--- config.mk ---
export PLATFORM = asap7
export DESIGN_NAME = fetch_pc_unit
export DESIGN_NICKNAME = d
export VERILOG_FILES = /design/src/rtl/fetch_pc_unit.sv
export SDC_FILE = /design/constraint.sdc
export NUM_CORES = 1
export LEC_CHECK = 0
export ABC_AREA = 1
export BUFFER_PORTS_ARGS = -buffer_cell BUFx2_ASAP7_75t_R
export CAP_MARGIN = 0
export CORE_UTILIZATION = 42
export CORNER = TC
export CTS_CLUSTER_SIZE = 16
export DETAILED_ROUTE_END_ITERATION = 6
export PLACE_DENSITY = 0.66
export SLEW_MARGIN = 20
export SYNTH_ARGS = -nofsm -noshare
export SYNTH_HDL_FRONTEND = slang
export SYNTH_SLANG_ARGS = --single-unit
--- constraint.sdc ---
# times in ps, capacitances in fF
create_clock -name clk -period 467 [get_ports clk]
set_input_delay 140.1 -clock clk [delete_from_list [all_inputs] [get_ports clk]]
set_output_delay 140.1 -clock clk [all_outputs]
set_load 1 [all_outputs]
--- src/rtl/fetch_pc_unit.sv ---
// Fetch/PC stage: fetches one instruction per req/ack handshake and advances the PC when the downstream stage is done.
// Optional PC_ALIGN_CHECK_EN: a misaligned next PC traps into HALT instead of being silently realigned.
module fetch_pc_unit #(
  parameter logic [31:0] RESET_PC = 32'h0000_0000
) (
  input  logic        clk,
  input  logic        rst_n,
  output logic        imem_req,
  output logic [31:0] imem_addr,
  input  logic        imem_ack,
  input  logic [31:0] imem_rdata,
  input  logic [1:0]  next_op,
  input  logic [31:0] jr_target,
  input  logic        exec_done,
  output logic [31:0] instr,
  output logic [5:0]  op,
  output logic [5:0]  func,
  output logic        instr_valid,
  output logic [31:0] pc,
  output logic [31:0] pc_plus4,
  output logic        align_err
);

`ifdef PC_ALIGN_CHECK_EN
  typedef enum logic [1:0] {IDLE, FETCH, EXEC, HALT} state_t;
`else
  typedef enum logic [1:0] {IDLE, FETCH, EXEC} state_t;
`endif

  state_t      state, state_nxt;
  logic [31:0] next_pc;
  logic [31:0] br_off;
  logic        ld_instr, ld_pc;

  assign pc_plus4  = pc + 32'd4;
  assign imem_addr = pc;
  assign op        = instr[31:26];
  assign func      = instr[5:0];
  assign br_off    = {{14{instr[15]}}, instr[15:0], 2'b00};

  always_comb begin
    next_pc = pc_plus4;
    case (next_op)
      2'b00:   next_pc = pc_plus4;
      2'b01:   next_pc = pc_plus4 + br_off;
      2'b10:   next_pc = {pc_plus4[31:28], instr[25:0], 2'b00};
      default: next_pc = jr_target;
    endcase
  end

  always_comb begin
    state_nxt   = state;
    imem_req    = 1'b0;
    instr_valid = 1'b0;
    align_err   = 1'b0;
    ld_instr    = 1'b0;
    ld_pc       = 1'b0;
    case (state)
      IDLE: state_nxt = FETCH;
      FETCH: begin
        imem_req = 1'b1;
        if (imem_ack) begin
          ld_instr  = 1'b1;
          state_nxt = EXEC;
        end
      end
      EXEC: begin
        instr_valid = 1'b1;
        if (exec_done) begin
`ifdef PC_ALIGN_CHECK_EN
          if (next_pc[1:0] != 2'b00) begin
            state_nxt = HALT;
          end else begin
            ld_pc     = 1'b1;
            state_nxt = FETCH;
          end
`else
          ld_pc     = 1'b1;
          state_nxt = FETCH;
`endif
        end
      end
`ifdef PC_ALIGN_CHECK_EN
      HALT: align_err = 1'b1;
`endif
      default: state_nxt = IDLE;
    endcase
  end

  // Low PC bits are cleared on load; with the trap enabled they are already zero here.
  always_ff @(posedge clk or negedge rst_n) begin
    if (!rst_n) begin
      state <= IDLE;
      pc    <= RESET_PC;
      instr <= 32'h0;
    end else begin
      state <= state_nxt;
      if (ld_pc)    pc    <= next_pc & ~32'h3;
      if (ld_instr) instr <= imem_rdata;
    end
  end

endmodule

==> results.ini, run 1 <==
[status]
status = complete, but fails checks
violations = setup timing

[synthesis]
yosys_most_used_dff = DFFASRHQNx1
synth_most_common_cell = NOR2x1
synth_seq_cells = 64
synth_area_sq_um = 115
synth_top_area_frac = 0.211
syn-mean-instance-area_sq_um = 0.112
yosysWarnings = 1
ys_types = 36
ys_seq_area_frac = 0.211
synth.largest_area_cell = DFFASRHQNx1
async_reset_ff_frac = 1.00
synth_cells = 1028
yosys-top-cells-count = NOR2x1, INVx1, NAND2x1
synth_area_leaders = DFFASRHQNx1, NOR2x1, NAND2x1

[power_and_ir_drop]
irDropWorstVdd_uv = 6190
p_total_mw = 2.77
powerDensity_mw_per_mm2 = 18100
static-leakage-power_nw = 118

[timing]
fmax_mhz = 2050
min_period_ps = 488
grt_setup_unrepaired = true
setup_viol = 12
max_slew.worst_pin.slew_ps = 149
drv_slew = 0
hold_viol = 0
final.setup.worst_slack_ps = -21.3
clock_skew_ps = 4.80
fin_tns_setup_ps = -86.5
fin_crit_sh = 1.05
relSlewSlack = 0.535

[global_routing]
grt.total_usage = 0.111
grt_max_degree = 45
grt_pass1_vias = 9301
grt_pass1_wl_um = 4790
grt-ovfl-total = 0

[job]
max-cap-violations = 0

[cts]
postCtsHoldBufs = 0
cts.sinks = 64
clk_latency_ps = 65
cts-root-buf = BUFx4
htreeDepth = 3
clk_pin_slew_ps = 25
cts_buffer_depth = 2
cts_tree = built
cts_made_buffers = 9

[final_layout]
fillCellCount = 1504
drive_gt1_frac = 0.425
antennaDiodeCount = 0
area_growth_pct = 33.0
nNetsFinal = 1474
fin_cells = 1528

[placed_design]
gp_congestion = 0.597
hpwl_um = 2570
post-place-cells = 1412
portBuffers = 203

[route]
antenna_left = 0
viasPerCell = 6.72
drc_errors = 0
firstDrtPassIters = 4
via_count = 10274
finalWirelength_um = 3240
drtIter0Drc = 148
avgRoutedWirePerCell_um = 2.12

[die]
die_y_um = 18.6
ios = 213
die_x_um = 18.6
rows = 61
die_area_sq_um = 344
start_util = 0.423
core_area_sq_um = 272

[worst_setup_path]
start_kind = flip-flop
critPathKind = flip-flop to output pin
crit_fanout = 4
cp-end-kind = output pin
crit_required_ps = 327
arrival_ps = 348

[worst_hold_path]
hold_class = flip-flop to flip-flop

power breakdown:
group | internal [mW] | leakage, nW | switching (mW) | total (mW)
Sequential | 0.280 | 11.4 | 0.0937 | 0.373
Combinational | 0.987 | 105 | 1.28 | 2.27
Clock | 0.0613 | 2.08 | 0.0648 | 0.126
flip-flops by register name, summed over array words and instances (netlist names):
register / count
state: 2
instr: 32
imem_addr: 30
layout by cell type (no fill, tap or decap), types with 7 or more instances in the layout:
cell / synthesis / final
BUFx3: 3 / 166
NOR2x2: 11 / 35
NOR2x1: 165 / 141
XOR2x2: 38 / 38
NAND3x1: 16 / 13
NAND2x1: 124 / 88
AND2x2: 18 / 17
BUFx4: 0 / 9
BUFx6f: 1 / 24
TIELOx1: 1 / 7
AO21x1: 61 / 61
NAND2x2: 6 / 42
TIEHIx1: 1 / 64
OA21x2: 8 / 8
AOI22x1: 24 / 24
DFFASRHQNx1: 64 / 64
INVx2: 7 / 30
OA211x2: 17 / 17
INVx1: 164 / 141
NOR3x1: 15 / 13
BUFx2: 77 / 188
OAI21x1: 87 / 87
AOI21x1: 80 / 80
what timing repair did:
action                     4_1_cts  5_1_grt
setup endpoints to repair       22       36
pin swaps                       39      103
gates resized for setup         52       68
setup buffers                   53       53
kinds of logic (layout without fill, tap and decap cells):
group           after synthesis  count (layout)  synth area share
flops                        64              64             0.211
buf+inv                     254             563             0.123
xor+xnor                     38              38            0.0530
fa+ha+maj                     4               4           0.00519
other cells                   2              71          0.000760
simple gates                368             368             0.308
compound gates              298             298             0.300
layer usage:
layer  vias up  wire [um]  GRT usage
M5           0        117     0.0261
M6           0          0          0
M4         141        410     0.0384
M3         710       1560      0.223
M2        5503       1150      0.253
M7           -          0          0
M1        3920          -          -
critical path, stage by stage (launching register included):
cell	delay [ps]
DFFASRHQNx1	71
BUFx6f	25
NOR2x2	11
NAND2x2	22
NOR2x2	18
NAND2x2	22
BUFx6f	23
BUFx6f	15
OAI21x1	12
NAND2x1	23
INVx1	16
BUFx3	21
per-stage QoR:
stage | utilization | hold slack (ps) | setup slack (ps) | cell area (sq um)
after floorplan | - | 62.8 | -4.94 | 118
after global placement | 0.503 | 64.6 | -3.01 | 137
after detailed placement | 0.503 | 65.3 | -7.49 | 137
after CTS | 0.534 | 75.6 | -19.2 | 145
after global routing | 0.562 | 77.0 | -31.8 | 153
final | 0.562 | 75.7 | -21.3 | 153
worst paths after layout:
check / startpoint / depth (start not counted) / slack [ps] / endpoint
setup / recovery: imem_addr[11] / 11 / -21 / pc_plus4[22]
hold / removal: imem_addr[19] / 2 / 76 / imem_addr[19]
setup reg to reg: imem_addr[5] / 17 / 4 / imem_addr[24]
hold reg to reg: imem_addr[19] / 2 / 76 / imem_addr[19]
max in group asynchronous: rst_n / 2 / 274 / imem_addr[16]
min in group asynchronous: rst_n / 1 / 91 / instr[11]
area by class of cell:
cell class                 count  area (sq um)  area share
multi-input combinational    708          80.8       0.528
timing repair buffer         378          31.7       0.207
sequential                    64          24.3       0.159
inverter                     171          7.92      0.0517
tap                          122          3.56      0.0232
tie                           71          3.11      0.0203
clock buffer                  12          1.50     0.00981
clock inverter                 2         0.146    0.000953
Note: power is estimated with default switching activity, not from simulation.
==> run 2, diff against run 1 <==
GPL_TIMING_DRIVEN = 0   (was default)
==> results.ini, run 2 (synthesis results as in run 1) <==
[placed_design]
portBuffers = 202  ; -0.49%
placed_cell_area_sq_um = 137  ; +0.22%
hpwl_um = 2750  ; +6.9%
gp_congestion = 0.600  ; +0.40%

[die]
start_util = 0.423  ; unchanged
die_y_um = 18.6  ; unchanged
rows = 61  ; unchanged
die_area_sq_um = 344  ; unchanged
core_area_sq_um = 272  ; unchanged
die_x_um = 18.6  ; unchanged
ios = 213  ; unchanged

[timing]
final.setup.worst_slack_ps = -21.4  ; -0.0677 ps
fin_crit_sh = 1.05  ; about the same
min_period_ps = 488  ; +0.0677 ps
hold_slack_ps = 69.5  ; -6.28 ps
clock_skew_ps = 5.10  ; +0.299 ps
setup_viol = 20  ; +8
hold_viol = 0  ; unchanged
drv_slew = 0  ; unchanged
grt_setup_unrepaired = true
relSlewSlack = 0.586  ; +0.0502
fmax_mhz = 2050  ; about the same
max_slew.worst_pin.slew_ps = 133  ; -16.1 ps

[worst_hold_path]
hold_class = flip-flop to flip-flop
whs_path_depth = 1  ; -1

[cts]
cts_made_buffers = 9  ; unchanged
clk_pin_slew_ps = 27  ; +2 ps
postCtsHoldBufs = 0  ; unchanged
cts-root-buf = BUFx4
htreeDepth = 3  ; unchanged
cts.sinks = 64  ; unchanged
cts_tree = built
clk_latency_ps = 67  ; about the same
cts_buffer_depth = 2  ; unchanged

[route]
avgRoutedWirePerCell_um = 2.21  ; +4.1%
via_count = 10446  ; +1.7%
antenna_left = 0  ; unchanged
wl_m4_um = 458  ; +12%
drc_errors = 0  ; unchanged
viasPerCell = 6.68  ; -0.60%
finalWirelength_um = 3450  ; +6.5%
wl_m2_um = 1200  ; +4.7%
route.m3.wl_um = 1680  ; +7.8%
drtIter0Drc = 110  ; -26%
top_layer_used = M5
firstDrtPassIters = 4  ; unchanged

[status]
violations = setup timing
status = complete, but fails checks

[global_routing]
grt_max_degree = 36  ; -20%
grt.total_usage = 0.119  ; +0.00788
grt_pass1_wl_um = 5060  ; +5.8%
grt_pass1_vias = 9590  ; +3.1%
grt-ovfl-total = 0  ; unchanged

[worst_setup_path]
cp-end-kind = output pin
critPathKind = flip-flop to output pin
worstRegToRegCells = 17  ; unchanged
start_kind = flip-flop
crit_required_ps = 327  ; about the same
crit_fanout = 4  ; unchanged
arrival_ps = 348  ; about the same

[power_and_ir_drop]
static-leakage-power_nw = 119  ; +0.77%
powerDensity_mw_per_mm2 = 17700  ; -2.2%
irDropWorstVdd_uv = 6490  ; +4.9%

[final_layout]
area_growth_pct = 34.5
multi_input_area_sq_um = 80.2  ; -0.74%
layout_common_cells = BUFx2, INVx1, NOR2x1, BUFx3, NAND2x1
drive_gt1_frac = 0.430  ; +0.00495
stdcell_area_sq_um = 155  ; +1.1%
final_common_cell = BUFx2
largest_reg_flops = 32  ; unchanged
seq_area_sq_um = 24.3  ; unchanged
regMostFlops = instr
nNetsFinal = 1507  ; +2.2%
antennaDiodeCount = 0  ; unchanged
fillCellCount = 1515  ; +0.73%

[job]
max-cap-violations = 0  ; unchanged

[run 2: changes by cell type in the layout (fill, tap and decap cells not counted), moves of 8 or more]
cell and change:
BUFx2 +72, BUFx3 -35, BUFx6f -8, INVx2 -9
[run 2: path summary, 6_finish.rpt]
kind / startpoint / endpoint / slack (ps)
min reg2reg: imem_addr[19] / imem_addr[19] / 69
max: imem_addr[11] / pc_plus4[25] / -21
min in group asynchronous: rst_n / imem_addr[29] / 78
max in group asynchronous: rst_n / imem_addr[25] / 323
max reg2reg: imem_addr[9] / imem_addr[16] / -8
min: imem_addr[19] / imem_addr[19] / 69
[run 2: repair_timing]
item | 4_1_cts | 5_1_grt
cloned | 0 | 0
resized for setup | 56 | 48
pin swaps | 53 | 68
setup buffers | 74 | 52
setup endpoints to repair | 43 | 39
[run 2: per-stage QoR]
| stage | cells | TNS (ps) | power, mW | setup WS [ps] | util |
|---|---|---|---|---|---|
| floorplan | 1097 | -12.5 | 1.92 | -4.94 | - |
| global placement | 1421 | -995 | 2.30 | -58.5 | 0.502 |
| detailed placement | 1423 | -1002 | 2.32 | -58.1 | 0.505 |
| CTS | 1513 | -224 | 2.60 | -19.7 | 0.544 |
| global route | 1563 | -447 | 2.85 | -29.2 | 0.569 |
| finish | 1563 | -161 | 2.74 | -21.4 | 0.569 |
[run 2: critical path, stage by stage (launching register included)]
cell and delay [ps]:
DFFASRHQNx1 69, BUFx3 27, NOR2x2 18, NAND2x2 24, BUFx6f 21, NOR3x2 24, NAND3x1 34, NAND2x2 20
INVx1 19, BUFx2 23
[run 2: final cells by class]
class / instances / area share
clock inverters: 7 / 0.00565
clock buffers: 9 / 0.00594
plain buffers: 83 / 0.0434
well taps: 122 / 0.0230
multi-input cells: 708 / 0.519
flip-flops and latches: 64 / 0.157
inverters: 171 / 0.0511
tie cells: 71 / 0.0201
repair buffers: 328 / 0.176
[run 2: where the power goes]
part           switching (mW)  internal (mW)  total (mW)  leakage, nW
logic                    1.27          0.969        2.24          106
clock network          0.0775         0.0433       0.121         1.88
registers              0.0962          0.279       0.376         11.4
[run 2: per-layer routing]
metal | GRT usage | vias up
M1 | - | 3990
M2 | 0.265 | 5568
M3 | 0.244 | 748
M4 | 0.0449 | 140
M5 | 0.0232 | 0
M6 | 0 | 0
M7 | 0 | -
==> run 3, diff against run 2 <==
RECOVER_POWER = 50   (was default)
==> results.ini, run 3 (synthesis results as in run 1) <==
[cts]
cts_tree = built
cts-root-buf = BUFx4
cts.sinks = 64  ; unchanged
clk_latency_ps = 67  ; about the same
cts_made_buffers = 9  ; unchanged
htreeDepth = 3  ; unchanged
cts_buffer_depth = 2  ; unchanged
clk_pin_slew_ps = 27  ; about the same

[worst_setup_path]
critPathBufInv = 4  ; unchanged
cpLargestDelayFamily = simple AND/OR/NAND/NOR gates
worstRegToRegCells = 17  ; unchanged
r2r_slack_ps = -9  ; about the same
cp.depth = 9  ; unchanged
path_cells = BUFx3, NOR2x2, NAND2x2, BUFx6f, NOR3x2, NAND3x1, NAND2x2, INVx1, BUFx2
slowest_delay_ps = 69  ; about the same
cp-end-kind = output pin
crit_fanout = 4  ; unchanged
rr_endpoint = imem_addr[16]
crit_required_ps = 327  ; about the same
crit_end = pc_plus4[25]
worstSetupStartpoint = imem_addr[11]
cpMostUsedCell = NAND2x2
critPathKind = flip-flop to output pin
r2r_start = imem_addr[9]
slowest_stage = DFFASRHQNx1
arrival_ps = 347  ; about the same
start_kind = flip-flop

[timing]
setup_viol = 20  ; unchanged
max_slew.worst_pin.slew_ps = 169  ; +36.1 ps
relSlewSlack = 0.473  ; -0.113
fin_crit_sh = 1.04  ; -0.00184
min_period_ps = 488  ; -0.858 ps
fmax_mhz = 2050  ; +0.18%
grt_setup_unrepaired = true
drv_slew = 0  ; unchanged
clock_skew_ps = 5.10  ; +0.000260 ps
hold_slack_ps = 69.5  ; unchanged
final.setup.worst_slack_ps = -20.6  ; +0.858 ps
hold_viol = 0  ; unchanged

[placed_design]
portBuffers = 202  ; unchanged
dpl_worst_slack_ps = -58.1  ; unchanged
gp_congestion = 0.600  ; unchanged
hpwl_um = 2750  ; unchanged

[power_and_ir_drop]
p_total_mw = 2.74  ; about the same
p_switching_mw = 1.45  ; about the same
powerDensity_mw_per_mm2 = 17700  ; +0.29%
irDropWorstVdd_uv = 6490  ; about the same
clock_power_share = 0.044  ; about the same
pwr-share-seq = 0.137  ; about the same
static-leakage-power_nw = 118  ; -0.77%
intPower_mw = 1.29  ; about the same
pwr-share-comb = 0.819  ; about the same
sw_frac_of_total = 0.529  ; about the same

[final_layout]
regMostFlops = instr
fillCellCount = 1517  ; +0.13%
nNetsFinal = 1507  ; unchanged
largest_reg_flops = 32  ; unchanged
layout_common_cells = BUFx2, INVx1, NOR2x1, BUFx3, NAND2x1
final_common_cell = BUFx2
area_growth_pct = 34.0
antennaDiodeCount = 0  ; unchanged
drive_gt1_frac = 0.430  ; unchanged

[route]
viasPerCell = 6.69  ; about the same
antenna_left = 0  ; unchanged
firstDrtPassIters = 4  ; unchanged
drtIter0Drc = 109  ; -0.91%
avgRoutedWirePerCell_um = 2.21  ; +0.12%
drc_errors = 0  ; unchanged
via_count = 10452  ; +0.057%
finalWirelength_um = 3450  ; +0.12%

[die]
rows = 61  ; unchanged
core_area_sq_um = 272  ; unchanged
start_util = 0.423  ; unchanged
die_y_um = 18.6  ; unchanged
ios = 213  ; unchanged
die_x_um = 18.6  ; unchanged
die_area_sq_um = 344  ; unchanged

[worst_hold_path]
hold_class = flip-flop to flip-flop

[global_routing]
grt-ovfl-total = 0  ; unchanged
grt_pass1_wl_um = 5060  ; unchanged
grt_max_degree = 36  ; unchanged
grt.total_usage = 0.119  ; unchanged
grt_pass1_vias = 9590  ; unchanged

[job]
max-cap-violations = 0  ; unchanged

[status]
violations = setup timing
status = complete, but fails checks

## run 3: cell types whose count changed in the layout (fill, tap and decap cells not counted)
cell	change
BUFx2	+3
BUFx3	-1
BUFx16f	-2
## run 3: final cells by class
cell class / instances / area (sq um) / area share
inverter: 171 / 7.90 / 0.0512
tie: 71 / 3.11 / 0.0201
multi-input combinational: 708 / 80.2 / 0.520
clock inverter: 7 / 0.875 / 0.00567
sequential: 64 / 24.3 / 0.157
buffer: 83 / 6.72 / 0.0436
tap: 122 / 3.56 / 0.0231
clock buffer: 9 / 0.919 / 0.00596
timing repair buffer: 328 / 26.7 / 0.173
## run 3: routing by layer
metal	global-route usage	vias up	routed length (um)
M1	-	3990	-
M3	0.244	759	1680
M2	0.265	5563	1210
M7	0	-	0
M6	0	0	0
M5	0.0232	0	104
M4	0.0449	140	457
## run 3: worst register-to-register path, stage by stage, from the launching register on
cell,delay (ps)
DFFASRHQNx1,85
NOR2x2,24
NAND2x2,16
NOR2x2,27
BUFx3,32
NAND2x2,15
INVx2,16
NOR2x2,22
XOR2x2,45
NAND2x2,15
NOR2x1,14
NOR2x1,17
AOI21x1,27
NOR2x1,24
BUFx3,25
AOI21x1,14
OAI21x1,21
AOI22x1,18
## run 3: worst min-delay path by stage
stage,from,endpoint,slack [ps],depth (start not counted)
after global placement,imem_addr[4],imem_addr[4],64,1
after floorplan,imem_addr[4],imem_addr[4],63,1
after detailed placement,imem_addr[4],imem_addr[4],65,1
after CTS,imem_addr[19],imem_addr[19],68,1
final,imem_addr[19],imem_addr[19],69,1
after global routing,imem_addr[19],imem_addr[19],70,1
## run 3: power groups by stage
| stage | logic (mW) | registers [mW] | clock network (mW) |
|---|---|---|---|
| CTS | 2.11 | 0.373 | 0.122 |
| detailed placement | 1.93 | 0.389 | 0 |
| global route | 2.34 | 0.381 | 0.127 |
| finish | 2.24 | 0.376 | 0.121 |
| floorplan | 1.55 | 0.374 | 0 |
| global placement | 1.91 | 0.390 | 0 |
## run 3: per-stage QoR
step	instances	setup TNS, ps	instance area [sq um]	utilization
after global placement	1421	-995	137	0.502
final	1563	-160	154	0.567
after floorplan	1097	-12.5	118	-
after global routing	1563	-447	154	0.567
after detailed placement	1423	-1002	137	0.505
after CTS	1513	-224	148	0.544
## run 3: timing repair
| action | CTS | global route |
|---|---|---|
| setup endpoints to repair | 43 | 39 |
| resized for setup | 56 | 48 |
| hold buffers | 0 | 0 |
| pin swaps | 53 | 68 |
| setup buffers | 74 | 52 |
